===== src/rtl/inst_fetch_if.sv =====
// Fetch-stage bus: instruction RAM read port, redirect/stall controls and decode handshake.
interface inst_fetch_if #(
  parameter int ADDR_W = 16
);
  logic              ram_re;
  logic [ADDR_W-1:0] ram_addr;
  logic [31:0]       ram_data;
  logic              ram_done;
  logic              redir;
  logic [ADDR_W-1:0] redir_pc;
  logic              stall;
  logic              if_valid;
  logic [31:0]       if_inst;
  logic [ADDR_W-1:0] if_pc;
  logic              id_ready;
  logic              if_err;

  modport master (
    output ram_re, ram_addr, if_valid, if_inst, if_pc, if_err,
    input  ram_data, ram_done, redir, redir_pc, stall, id_ready
  );

  modport slave (
    input  ram_re, ram_addr, if_valid, if_inst, if_pc, if_err,
    output ram_data, ram_done, redir, redir_pc, stall, id_ready
  );
endinterface


===== src/rtl/inst_fetch.sv =====
// Instruction fetch: PC, one RAM word read per cycle, 2-entry output queue, redirect flush.
// Define FETCH_ALIGN_CHECK_EN to trap misaligned redirects instead of masking them.
//
// state | meaning
// IDLE  | first cycle after reset, no read
// FETCH | issue reads while queue has room, capture returned words
// FLUSH | one dead cycle after a redirect; held here while a misalign trap is pending
module inst_fetch #(
  parameter int                ADDR_W   = 16,
  parameter logic [ADDR_W-1:0] RESET_PC = '0,
  parameter int                QDEPTH   = 2
) (
  input logic          clk,
  input logic          clr,
  inst_fetch_if.master bus
);
  localparam int            CW   = $clog2(QDEPTH + 1);
  localparam int            IW   = $clog2(QDEPTH);
  localparam logic [CW-1:0] FULL = CW'(QDEPTH);

  typedef enum logic [1:0] {
    IDLE  = 2'd0,
    FETCH = 2'd1,
    FLUSH = 2'd2
  } state_t;

  state_t            state_q, state_nxt;
  logic [ADDR_W-1:0] pc_q, pc_nxt;
  logic [CW-1:0]     cnt_q, cnt_nxt;
  logic [31:0]       q_inst     [QDEPTH];
  logic [31:0]       q_inst_nxt [QDEPTH];
  logic [ADDR_W-1:0] q_pc       [QDEPTH];
  logic [ADDR_W-1:0] q_pc_nxt   [QDEPTH];
  logic              valid;
  logic              issue;
  logic              pop;
  logic              push;
  logic              err_q;
  logic              tgt_bad;
  logic [ADDR_W-1:0] tgt;

`ifdef FETCH_ALIGN_CHECK_EN
  assign tgt     = bus.redir_pc;
  assign tgt_bad = |bus.redir_pc[1:0];

  always_ff @(posedge clk or posedge clr) begin
    if (clr) begin
      err_q <= 1'b0;
    end else if (bus.redir) begin
      err_q <= tgt_bad;
    end
  end
`else
  assign tgt     = bus.redir_pc & ~ADDR_W'(3);
  assign tgt_bad = 1'b0;
  assign err_q   = 1'b0;
`endif

  assign valid        = (cnt_q != '0);
  assign pop          = valid & bus.id_ready & ~bus.stall;
  assign push         = issue & bus.ram_done;

  assign bus.ram_re   = issue;
  assign bus.ram_addr = pc_q;
  assign bus.if_valid = valid;
  assign bus.if_inst  = q_inst[0];
  assign bus.if_pc    = q_pc[0];
  assign bus.if_err   = err_q;

  always_ff @(posedge clk or posedge clr) begin
    if (clr) begin
      state_q <= IDLE;
    end else begin
      state_q <= state_nxt;
    end
  end

  // A same-cycle pop frees the slot the returning word will land in.
  always_comb begin
    state_nxt = state_q;
    issue     = 1'b0;
    case (state_q)
      IDLE:    state_nxt = FETCH;
      FETCH:   issue = ~bus.stall & ((cnt_q < FULL) | pop);
      FLUSH:   if (!err_q) state_nxt = FETCH;
      default: state_nxt = IDLE;
    endcase
    if (bus.redir) begin
      state_nxt = FLUSH;
    end
  end

  always_comb begin
    q_inst_nxt = q_inst;
    q_pc_nxt   = q_pc;
    cnt_nxt    = cnt_q;
    pc_nxt     = pc_q;
    if (bus.redir) begin
      cnt_nxt = '0;
      pc_nxt  = tgt;
      if (tgt_bad) begin
        q_pc_nxt[0] = bus.redir_pc;
      end
    end else begin
      if (pop) begin
        for (int i = 0; i < QDEPTH - 1; i++) begin
          q_inst_nxt[i] = q_inst[i + 1];
          q_pc_nxt[i]   = q_pc[i + 1];
        end
        cnt_nxt = cnt_q - CW'(1);
      end
      if (push) begin
        q_inst_nxt[cnt_nxt[IW-1:0]] = bus.ram_data;
        q_pc_nxt[cnt_nxt[IW-1:0]]   = pc_q;
        cnt_nxt = cnt_nxt + CW'(1);
        pc_nxt  = pc_q + ADDR_W'(4);
      end
    end
  end

  always_ff @(posedge clk or posedge clr) begin
    if (clr) begin
      pc_q  <= RESET_PC;
      cnt_q <= '0;
      for (int i = 0; i < QDEPTH; i++) begin
        q_inst[i] <= '0;
        q_pc[i]   <= '0;
      end
    end else begin
      pc_q   <= pc_nxt;
      cnt_q  <= cnt_nxt;
      q_inst <= q_inst_nxt;
      q_pc   <= q_pc_nxt;
    end
  end
endmodule


===== src/flat_wrapper.sv =====
// flat-port wrapper written by rule: the top's interface ports become plain ports
module inst_fetch_flat 
#(
  parameter int                ADDR_W   = 16,
  parameter logic [ADDR_W-1:0] RESET_PC = '0,
  parameter int                QDEPTH   = 2
)
  (clk, clr, bus_ram_re, bus_ram_addr, bus_if_valid, bus_if_inst, bus_if_pc, bus_if_err, bus_ram_data, bus_ram_done, bus_redir, bus_redir_pc, bus_stall, bus_id_ready);
  inst_fetch_if #(.ADDR_W(ADDR_W)) bus_i ();
  input logic clk;
  input logic clr;
  output wire logic [$bits(bus_i.ram_re)-1:0] bus_ram_re;
  output wire logic [$bits(bus_i.ram_addr)-1:0] bus_ram_addr;
  output wire logic [$bits(bus_i.if_valid)-1:0] bus_if_valid;
  output wire logic [$bits(bus_i.if_inst)-1:0] bus_if_inst;
  output wire logic [$bits(bus_i.if_pc)-1:0] bus_if_pc;
  output wire logic [$bits(bus_i.if_err)-1:0] bus_if_err;
  input wire logic [$bits(bus_i.ram_data)-1:0] bus_ram_data;
  input wire logic [$bits(bus_i.ram_done)-1:0] bus_ram_done;
  input wire logic [$bits(bus_i.redir)-1:0] bus_redir;
  input wire logic [$bits(bus_i.redir_pc)-1:0] bus_redir_pc;
  input wire logic [$bits(bus_i.stall)-1:0] bus_stall;
  input wire logic [$bits(bus_i.id_ready)-1:0] bus_id_ready;
  assign bus_ram_re = bus_i.ram_re;
  assign bus_ram_addr = bus_i.ram_addr;
  assign bus_if_valid = bus_i.if_valid;
  assign bus_if_inst = bus_i.if_inst;
  assign bus_if_pc = bus_i.if_pc;
  assign bus_if_err = bus_i.if_err;
  assign bus_i.ram_data = bus_ram_data;
  assign bus_i.ram_done = bus_ram_done;
  assign bus_i.redir = bus_redir;
  assign bus_i.redir_pc = bus_redir_pc;
  assign bus_i.stall = bus_stall;
  assign bus_i.id_ready = bus_id_ready;
  inst_fetch #(.ADDR_W(ADDR_W), .RESET_PC(RESET_PC), .QDEPTH(QDEPTH)) u_core (.clk(clk), .clr(clr), .bus(bus_i));
endmodule

===== config.mk =====
export PLATFORM = asap7
export DESIGN_NAME = inst_fetch_flat
export DESIGN_NICKNAME = d
export VERILOG_FILES = /design/src/rtl/inst_fetch_if.sv /design/src/rtl/inst_fetch.sv /design/src/flat_wrapper.sv
export SDC_FILE = /design/constraint.sdc
export NUM_CORES = 1
export LEC_CHECK = 0
export BUFFER_PORTS_ARGS = -buffer_cell BUFx2_ASAP7_75t_R
export CORE_UTILIZATION = 43
export CORNER = TC
export CTS_CLUSTER_SIZE = 25
export DETAILED_ROUTE_END_ITERATION = 12
export PLACE_DENSITY = 0.67
export RECOVER_POWER = 50
export SETUP_SLACK_MARGIN = 15.0
export SLEW_MARGIN = 20
export SYNTH_ARGS = -nofsm -noshare
export SYNTH_HDL_FRONTEND = slang
export SYNTH_SLANG_ARGS = --single-unit

===== constraint.sdc =====
# times in ps, capacitances in fF
create_clock -name clk -period 705 [get_ports clk]
set_input_delay 211.5 -clock clk [delete_from_list [all_inputs] [get_ports clk]]
set_output_delay 211.5 -clock clk [all_outputs]
set_load 0.5 [all_outputs]

==> results.ini, run 1 <==
[timing]
hold_viol_final = 0
finalSetupViolCount = 0
skew_ps = 5.888
min_period_ps = 536.1
max_slew.worst_pin.slew_ps = 521.8
min_period_over_period_pct = 76.05
setup_tns_ps = 0
slew_viol_final = 59
rsz0062_at_grt = no
max_slew_margin_pct = -63.06
fmax_mhz = 1865

[final_layout]
fillers = 1251
drive_above_1_share_pct = 37.72
postLayoutCoreUtil_pct = 48.44
syn_to_final_growth_pct = 10.58
layout.nets = 884
antenna_cells = 0
mostFrequentLayoutCells = 147 x INVx1, 116 x BUFx2, 111 x DFFASRHQNx1, 111 x TIEHIx1, 54 x AND2x2
final_common_cell = INVx1

[drt]
wl_um = 2184
drt-wirelength-per-cell_um = 2.306
drt-vias-per-instance = 7.300
route.detailed.drc = 0
firstDrtPassIters = 2
drtAntennaViolNets = 0
num_vias = 6913
drt_iter0_markers = 113

[critical_path]
end_kind = asynchronous set/reset pin
crit_fanout = 58
startpoint_type = input pin
crit_type = input pin to asynchronous set/reset pin
required_ps = 800
worstPathArrival_ps = 631

[logic_synthesis]
synthAdderAreaFrac_pct = 0
seq_area_frac_synth_pct = 41.42
synth_xor_area_share_pct = 0.1579
synth_top_flop_cell = DFFASRHQNx1
synthArstFlopShare_pct = 100.0
synth_comb_area_leader = compound AO/OA/AOI/OAI gates
ys_ff_latch = 111
syn_area_um2 = 101.6
yosys.area_share.simple_pct = 14.30
synthCells = 698
yosys_warnings = 1
ys_types = 33
avgSynthCellArea_um2 = 0.1455
synth_compound_area_share_pct = 29.07

[global_routing]
grt_max_degree = 95
grt_usage_pct = 8.727
use_m4_pct = 1.816
grt_pass1_vias = 6478
grt_first_pass_wirelength_um = 3372
use_m2_pct = 20.20
grt_use_m3_pct = 17.93
grt_overflow = 0
busiest_layer = M2

[power]
p_int_mw = 0.2763
comb_power_share_pct = 24.2
p_leak_nw = 73.61
totalPowerFinal_mw = 0.4147
p_clk_share_pct = 24.1
powerDensity_nw_per_um2 = 3692
power_frac_seq_pct = 51.7
ir_drop_uv = 1208
switchingPower_mw = 0.1383
p_sw_share_pct = 33.36

[die]
die_w_um = 17.37
dieHeight_um = 17.37
ios = 121
rows = 56
die_area_um2 = 301.7
coreArea_um2 = 231.9
initial_core_util_pct = 43.81

[clocking]
clock_latency_ps = 68
cts_num_sinks = 111
cts_tree = built
cts_hold_buf = 0
cts.repair.resized = 0
clkSlewWorstSetupHoldPaths_ps = 33
cts-htree-levels = 3
cts_buffers = 9
clock_path_buffers = 2
post-cts-setup-buffers = 0
cts_root_buffer = BUFx4

[run]
cap_violations = 1

[run_status]
status = finished with violations
failed_checks = max-capacitance violations, max-slew violations

[place]
gp_congestion = 0.5171
dpl.hpwl_um = 1310
port_buffers = 115

[worst_hold_path]
worst_hold_path_type = flip-flop to flip-flop

-- power by group through the flow --
stage          clock, mW  combinational (mW)  sequential [mW]
2_1_floorplan          0              0.0870            0.214
3_3_place_gp           0               0.101            0.219
3_5_place_dp           0               0.102            0.219
4_1_cts            0.102               0.102            0.214
5_1_grt            0.106               0.108            0.216
6_report          0.0998               0.101            0.214
-- Yosys cell counts (6+ instances only) --
library cell,number,area (µm²)
NAND2x1,6,0.5249
BUFx2,106,7.727
OR4x1,8,0.8165
NOR2x1,6,0.5249
AO21x1,10,0.8748
OA211x2,7,0.8165
AND5x1,43,5.016
AO211x2,46,10.73
BUFx3,9,0.7873
INVx1,147,6.430
AOI221x1,46,9.390
AND2x2,54,4.724
OR5x1,8,0.9331
DFFASRHQNx1,111,42.08
OA21x2,49,5.001
-- worst paths after layout --
check	from	end	slack, ps	depth (start not counted)
worst max-delay path	clr	u_core.bus.ram_addr[12]	169	3
worst min-delay path	u_core.bus.if_pc[15]	u_core.bus.if_pc[15]	61	1
worst max register to register	u_core.cnt_q[1]	u_core.bus.if_inst[1]	339	5
worst min register to register	u_core.bus.if_pc[15]	u_core.bus.if_pc[15]	61	1
max in group clk	bus_id_ready	bus_ram_re	188	4
min in group asynchronous	clr	u_core.bus.if_inst[16]	267	2
-- sequential cells by signal, indices dropped and copies added (netlist names) --
signal,cells
u_core.q_pc,14
u_core.bus.if_inst,32
u_core.q_inst,32
u_core.bus.ram_addr,14
u_core.bus.if_pc,15
u_core.cnt_q,2
u_core.state_q,2
-- cell type report --
type                       count  area (µm²)  area share [%]
sequential                   111       42.08           37.46
clock buffer                  10       1.123          0.9995
timing repair buffer         126       9.506           8.463
inverter                     147       6.430           5.724
multi-input combinational    321       44.22           39.37
tie                          114       4.986           4.439
clock inverter                 6      0.7144          0.6360
tap                          112       3.266           2.908
-- per-stage QoR --
stage / instance area, µm² / setup WS, ps / cells / hold slack [ps]
6_report: 112.3 / 168.9 / 947 / 61.23
4_1_cts: 112.4 / 188.2 / 947 / 61.49
3_5_place_dp: 110.6 / 189.4 / 931 / 61.55
5_1_grt: 112.3 / 145.1 / 947 / 65.63
2_1_floorplan: 106.5 / 197.1 / 810 / 59.44
3_3_place_gp: 110.6 / 188.0 / 931 / 62.44
-- cells by family (layout without fill, tap and decap cells) --
| kind of cell | after synthesis | count (layout) |
|---|---|---|
| buf+inv | 264 | 289 |
| simple gates | 144 | 144 |
| compound gates | 176 | 176 |
| other cells | 2 | 114 |
| xor+xnor | 1 | 1 |
| flops | 111 | 111 |
-- routing by layer --
metal / part of all wire (%) / vias to the layer above / wire (µm)
M1: - / 2505 / -
M2: 39 / 3928 / 845
M3: 49 / 399 / 1075
M4: 8.5 / 81 / 185
M5: 3.5 / 0 / 77
M6: 0 / 0 / 0
M7: 0 / - / 0
-- critical path: stages --
cell,delay (ps)
BUFx2,15
INVx1,204
BUFx2,160
No activity file was read; power rests on OpenSTA's default activity.
==> inputs of run 2 (changes only) <==
--- a/config.mk
+++ b/config.mk
@@ -10,7 +10,7 @@
 export CORNER = TC
 export CTS_CLUSTER_SIZE = 25
 export DETAILED_ROUTE_END_ITERATION = 12
-export PLACE_DENSITY = 0.67
+export PLACE_DENSITY = 0.69
 export RECOVER_POWER = 50
 export SETUP_SLACK_MARGIN = 15.0
 export SLEW_MARGIN = 20
==> constraint.sdc (replaced) <==
# times in ps, capacitances in fF
create_clock -name clk -period 487 [get_ports clk]
set_input_delay 146.1 -clock clk [delete_from_list [all_inputs] [get_ports clk]]
set_output_delay 146.1 -clock clk [all_outputs]
set_load 0.5 [all_outputs]
==> results.ini, run 2 (synthesis gave the netlist of run 1 again) <==
[critical_path]
cp_slowest_cell = AND3x1  ; was INVx1
startpoint_type = input pin  ; unchanged
cp_cell_sequence = BUFx2 -> OR2x2 -> AND3x1 -> BUFx2  ; was BUFx2 -> INVx1 -> BUFx2
worstPathArrival_ps = 240  ; was 631 ps
crit_type = input pin to output pin  ; was input pin to asynchronous set/reset pin
end_kind = output pin  ; was asynchronous set/reset pin
r2r_setup_slack_ps = 131  ; was 339 ps
worst_path_most_repeated_cell = BUFx2  ; unchanged
critPathMaxStageDelay_ps = 27  ; was 204 ps
reg2regPathDepth = 4  ; was 5
r2r-start = u_core.cnt_q[1]  ; unchanged
r2r-end = u_core.bus.if_inst[8]  ; was u_core.bus.if_inst[1]
crit_fanout = 6  ; was 58
required_ps = 341  ; was 800 ps

[final_layout]
layout.nets = 891  ; was 884
fillers = 1221  ; was 1251
drive_above_1_share_pct = 38.05  ; was 37.72%
antenna_cells = 0  ; unchanged
mostFrequentLayoutCells = 147 x INVx1, 121 x BUFx2, 111 x DFFASRHQNx1, 111 x TIEHIx1, 54 x AND2x2  ; was 147 x INVx1, 116 x BUFx2, 111 x DFFASRHQNx1, 111 x TIEHIx1, 54 x AND2x2
final_common_cell = INVx1  ; unchanged
design_area_um2 = 112.8  ; was 112.3 µm²
fin_cells = 953  ; was 947
syn_to_final_growth_pct = 11.02  ; was 10.58%

[global_routing]
grt_pass1_vias = 6369  ; was 6478
grt_overflow = 0  ; unchanged
grt_first_pass_wirelength_um = 3382  ; was 3372 µm
grt_max_degree = 55  ; was 95
grt_usage_pct = 8.758  ; was 8.727%

[drt]
route.detailed.drc = 0  ; unchanged
drt-wirelength-per-cell_um = 2.291  ; was 2.306 µm
firstDrtPassIters = 3  ; was 2
wl_um = 2183  ; was 2184 µm
drtAntennaViolNets = 0  ; unchanged
drt-vias-per-instance = 7.174  ; was 7.300
drt_iter0_markers = 169  ; was 113
num_vias = 6837  ; was 6913

[die]
die_area_um2 = 301.7  ; unchanged
rows = 56  ; unchanged
dieHeight_um = 17.37  ; unchanged
initial_core_util_pct = 43.81  ; unchanged
coreArea_um2 = 231.9  ; unchanged
die_w_um = 17.37  ; unchanged
ios = 121  ; unchanged

[clocking]
cts_buffers = 9  ; unchanged
cts_hold_buf = 0  ; unchanged
clock_path_buffers = 2  ; unchanged
cts_root_buffer = BUFx4  ; unchanged
cts.repair.resized = 0  ; unchanged
cts-htree-levels = 3  ; unchanged
clock_latency_ps = 68  ; about the same
post-cts-setup-buffers = 0  ; unchanged
cts_num_sinks = 111  ; unchanged
clkSlewWorstSetupHoldPaths_ps = 31  ; was 33 ps
cts_tree = built  ; unchanged

[run_status]
failed_checks = max-slew violations  ; was max-capacitance violations, max-slew violations
status = finished with violations  ; unchanged

[run]
cap_violations = 0  ; was 1

[timing]
finalSetupViolCount = 0  ; unchanged
hold_viol_final = 0  ; unchanged
fmax_mhz = 2587
setup_tns_ps = 0  ; unchanged
min_period_over_period_pct = 79.38
max_slew_margin_pct = -13.29  ; was -63.06%
rsz0062_at_grt = no  ; unchanged
slew_viol_final = 42  ; was 59
skew_ps = 5.265  ; was 5.888 ps
max_slew.worst_pin.slew_ps = 362.5  ; was 521.8 ps
min_period_ps = 386.6

[place]
dpl.hpwl_um = 1368  ; was 1310 µm
gp_congestion = 0.5409  ; was 0.5171
place_area_um2 = 111.3  ; was 110.6 µm²
dp_cells = 938  ; was 931
port_buffers = 115  ; unchanged

[power]
p_leak_nw = 74.87  ; was 73.61 nW
ir_drop_uv = 1706  ; was 1208 µV
powerDensity_nw_per_um2 = 5340  ; was 3692 nW/µm²

[worst_hold_path]
worst_hold_path_type = flip-flop to flip-flop  ; unchanged
worstHoldStart = u_core.bus.if_pc[10]  ; was u_core.bus.if_pc[15]
min_to = u_core.bus.if_pc[10]  ; was u_core.bus.if_pc[15]
whs_path_depth = 1  ; unchanged

## run 2: critical path: cells and delay by family
kind	cells	cell delay [ps]
buffers and inverters	2	42
AND/OR/NAND/NOR	2	51
## run 2: worst max-delay path by stage
stage	start	to	slack [ps]	depth (start not counted)
final	bus_id_ready	bus_ram_re	100	4
after global routing	clr	u_core.q_inst[8]	84	3
after CTS	bus_id_ready	bus_ram_re	100	4
after detailed placement	bus_redir	u_core.bus.if_inst[31]	90	6
after global placement	bus_redir	u_core.bus.if_pc[15]	92	6
after floorplan	clr	u_core.bus.if_inst[0]	44	1
## run 2: metal layers
layer	global-route usage, %	up-vias	routed length [µm]
M7	0	-	0
M3	17.49	417	1053
M1	-	2518	-
M4	2.776	81	204
M6	0	0	0
M5	2.376	0	74
M2	20.30	3821	850
## run 2: through the flow
stage | power, mW | worst slack [ps] | hold WS [ps] | utilization [%]
after detailed placement | 0.4648 | 90.37 | 64.54 | 48.01
after floorplan | 0.4351 | 44.46 | 59.44 | -
after global routing | 0.6248 | 83.76 | 66.03 | 48.64
after global placement | 0.4635 | 92.22 | 61.86 | 48.01
after CTS | 0.6055 | 100.0 | 64.53 | 48.74
final | 0.6022 | 100.4 | 64.33 | 48.64
## run 2: power by group
part           internal (mW)  switching, mW
combinational         0.0781         0.0680
clock                 0.0584         0.0874
sequential             0.274         0.0365
## run 2: final cells by class
| cell class | count | area, µm² | share of cell area (%) |
|---|---|---|---|
| Clock buffer | 13 | 1.516 | 1.345 |
| Clock inverter | 2 | 0.1750 | 0.1551 |
| Inverter | 147 | 6.430 | 5.701 |
| Multi-Input combinational cell | 321 | 44.21 | 39.20 |
| Sequential cell | 111 | 42.08 | 37.31 |
| Tap cell | 112 | 3.266 | 2.896 |
| Tie cell | 114 | 4.986 | 4.421 |
| Timing Repair Buffer | 133 | 10.12 | 8.972 |
==> inputs of run 3 (changes only) <==
--- a/config.mk
+++ b/config.mk
@@ -10,7 +10,7 @@
 export CORNER = TC
 export CTS_CLUSTER_SIZE = 25
 export DETAILED_ROUTE_END_ITERATION = 12
-export PLACE_DENSITY = 0.69
+export PLACE_DENSITY = 0.67
 export RECOVER_POWER = 50
 export SETUP_SLACK_MARGIN = 15.0
 export SLEW_MARGIN = 20
==> constraint.sdc (replaced) <==
# times in ps, capacitances in fF
create_clock -name clk -period 360 [get_ports clk]
set_input_delay 108 -clock clk [delete_from_list [all_inputs] [get_ports clk]]
set_output_delay 108 -clock clk [all_outputs]
set_load 0.5 [all_outputs]
==> results.ini, run 3 (synthesis gave the netlist of run 1 again) <==
[run_status]
status = finished with violations  ; unchanged
failed_checks = max-slew violations  ; unchanged

[final_layout]
final_common_cell = INVx1  ; unchanged
antenna_cells = 0  ; unchanged
postLayoutCoreUtil_pct = 49.08  ; was 48.64%
mostFrequentLayoutCells = 146 x INVx1, 128 x BUFx2, 111 x DFFASRHQNx1, 111 x TIEHIx1, 54 x AND2x2  ; was 147 x INVx1, 121 x BUFx2, 111 x DFFASRHQNx1, 111 x TIEHIx1, 54 x AND2x2
layout.nets = 902  ; was 891
syn_to_final_growth_pct = 12.03  ; was 11.02%
drive_above_1_share_pct = 38.85  ; was 38.05%

[power]
p_leak_nw = 77.15  ; was 74.87 nW
switchingPower_mw = 0.2587  ; was 0.1919 mW
p_sw_share_pct = 32.27  ; was 31.87%
p_int_mw = 0.5429  ; was 0.4102 mW
power_frac_seq_pct = 52.3  ; was 51.5%
comb_power_share_pct = 24.8  ; was 24.3%
ir_drop_uv = 2443  ; was 1706 µV
powerDensity_nw_per_um2 = 7045  ; was 5340 nW/µm²
p_clk_share_pct = 22.9  ; was 24.2%

[critical_path]
r2r_setup_slack_ps = 29  ; was 131 ps
reg2regPathDepth = 6  ; was 4
required_ps = 252  ; was 341 ps
r2r-start = u_core.cnt_q[0]  ; was u_core.cnt_q[1]
end_kind = output pin  ; unchanged
crit_fanout = 5  ; was 6
r2r-end = u_core.bus.if_pc[15]  ; was u_core.bus.if_inst[8]
worstPathArrival_ps = 223  ; was 240 ps
crit_type = flip-flop to output pin  ; was input pin to output pin
startpoint_type = flip-flop  ; was input pin

[die]
die_area_um2 = 301.7  ; unchanged
rows = 56  ; unchanged
ios = 121  ; unchanged
initial_core_util_pct = 43.81  ; unchanged
dieHeight_um = 17.37  ; unchanged
coreArea_um2 = 231.9  ; unchanged
die_w_um = 17.37  ; unchanged

[timing]
rsz0062_at_grt = no  ; unchanged
min_period_ps = 331.1
min_period_over_period_pct = 91.97
fmax_mhz = 3020
hold_viol_final = 0  ; unchanged
max_slew_margin_pct = -3.312  ; was -13.29%
skew_ps = 5.625  ; was 5.265 ps
setup_tns_ps = 0  ; unchanged
max_slew.worst_pin.slew_ps = 330.6  ; was 362.5 ps
finalSetupViolCount = 0  ; unchanged
slew_viol_final = 39  ; was 42

[drt]
m4_length_um = 156  ; was 204 µm
drtAntennaViolNets = 0  ; unchanged
wl_m3_um = 1043  ; was 1053 µm
wl_um = 2130  ; was 2183 µm
drt-vias-per-instance = 7.118  ; was 7.174
m2Wirelength_um = 849  ; was 850 µm
route.detailed.drc = 0  ; unchanged
firstDrtPassIters = 3  ; unchanged
drt_iter0_markers = 150  ; was 169
drt-wirelength-per-cell_um = 2.210  ; was 2.291 µm
num_vias = 6862  ; was 6837

[clocking]
clkSlewWorstSetupHoldPaths_ps = 29  ; was 31 ps
cts_hold_buf = 0  ; unchanged
clock_path_buffers = 2  ; unchanged
clock_latency_ps = 68  ; about the same
cts.repair.resized = 0  ; unchanged
cts_root_buffer = BUFx4  ; unchanged
cts-htree-levels = 3  ; unchanged
cts_num_sinks = 111  ; unchanged
cts_buffers = 9  ; unchanged
cts_tree = built  ; unchanged

[global_routing]
grt_first_pass_wirelength_um = 3304  ; was 3382 µm
grt_pass1_vias = 6360  ; was 6369
grt_max_degree = 52  ; was 55
grt_overflow = 0  ; unchanged
grt_usage_pct = 8.506  ; was 8.758%

[place]
port_buffers = 115  ; unchanged
gp_congestion = 0.5374  ; was 0.5409
dpl.hpwl_um = 1402  ; was 1368 µm

[run]
cap_violations = 0  ; unchanged

[worst_hold_path]
min_to = u_core.state_q[1]  ; was u_core.bus.if_pc[10]
whs_path_depth = 1  ; unchanged
worst_hold_path_type = input pin to flip-flop  ; was flip-flop to flip-flop
worstHoldStart = bus_redir  ; was u_core.bus.if_pc[10]

==> run 3: cell types whose count changed in the layout (fill, tap and decap cells not counted), moves of 2 or more <==
cell | before | now
BUFx6f | 4 | 8
INVx3 | 1 | 3
BUFx10 | 0 | 2
BUFx8 | 3 | 0
BUFx2 | 121 | 128
==> run 3: repair_timing <==
action | in CTS | in global routing
setup endpoints to repair | 0 | 1
hold endpoints to repair | 0 | 0
setup buffers | 0 | 2
==> run 3: final cells by class <==
cell class                      count  area (µm²)
Timing Repair Buffer              144       11.34
Fill cell                        1197       118.1
Inverter                          147       6.444
Clock inverter                      3      0.2187
Clock buffer                       12       1.268
Tie cell                          114       4.986
Tap cell                          112       3.266
Sequential cell                   111       42.08
Multi-Input combinational cell    321       44.19
==> run 3: worst max-delay path by stage <==
stage	startpoint	end	slack [ps]	cells past startpoint
CTS	u_core.cnt_q[1]	bus_ram_re	22	3
global placement	bus_id_ready	u_core.bus.if_pc[15]	29	7
global route	u_core.cnt_q[0]	u_core.bus.if_pc[15]	18	6
floorplan	bus_redir	u_core.bus.if_inst[0]	41	7
detailed placement	bus_id_ready	u_core.bus.if_pc[15]	28	7
finish	u_core.cnt_q[1]	bus_ram_re	29	3
==> run 3: critical path, stage by stage (launching register included) <==
cell         delay [ps]
DFFASRHQNx1          78
OR2x2                32
AND3x1               27
BUFx2                20
==> run 3: per-stage QoR <==
| step | hold slack [ps] | worst slack (ps) | instances | instance area (µm²) | power, mW |
|---|---|---|---|---|---|
| after floorplan | 59.44 | 41.34 | 810 | 106.5 | 0.5878 |
| after global placement | 61.87 | 28.63 | 947 | 112.8 | 0.6294 |
| after detailed placement | 61.71 | 28.21 | 947 | 112.8 | 0.6311 |
| after CTS | 46.19 | 21.76 | 962 | 114.3 | 0.8084 |
| after global routing | 44.03 | 17.65 | 964 | 113.8 | 0.8330 |
| final | 49.31 | 28.91 | 964 | 113.8 | 0.8017 |
==> run 3: per-layer routing <==
layer	share of wire, %	vias up	global-route usage [%]
M7	0	-	0
M6	0	0	0
M5	3.8	0	2.792
M4	7.3	80	1.829
M3	49	360	17.09
M2	40	3882	19.93
M1	-	2540	-
==> run 3: power groups by stage <==
stage	Combinational, mW	Sequential, mW	Clock [mW]
2_1_floorplan	0.170	0.417	0
3_3_place_gp	0.201	0.429	0
3_5_place_dp	0.203	0.429	0
4_1_cts	0.203	0.420	0.186
5_1_grt	0.213	0.424	0.196
6_report	0.199	0.420	0.183
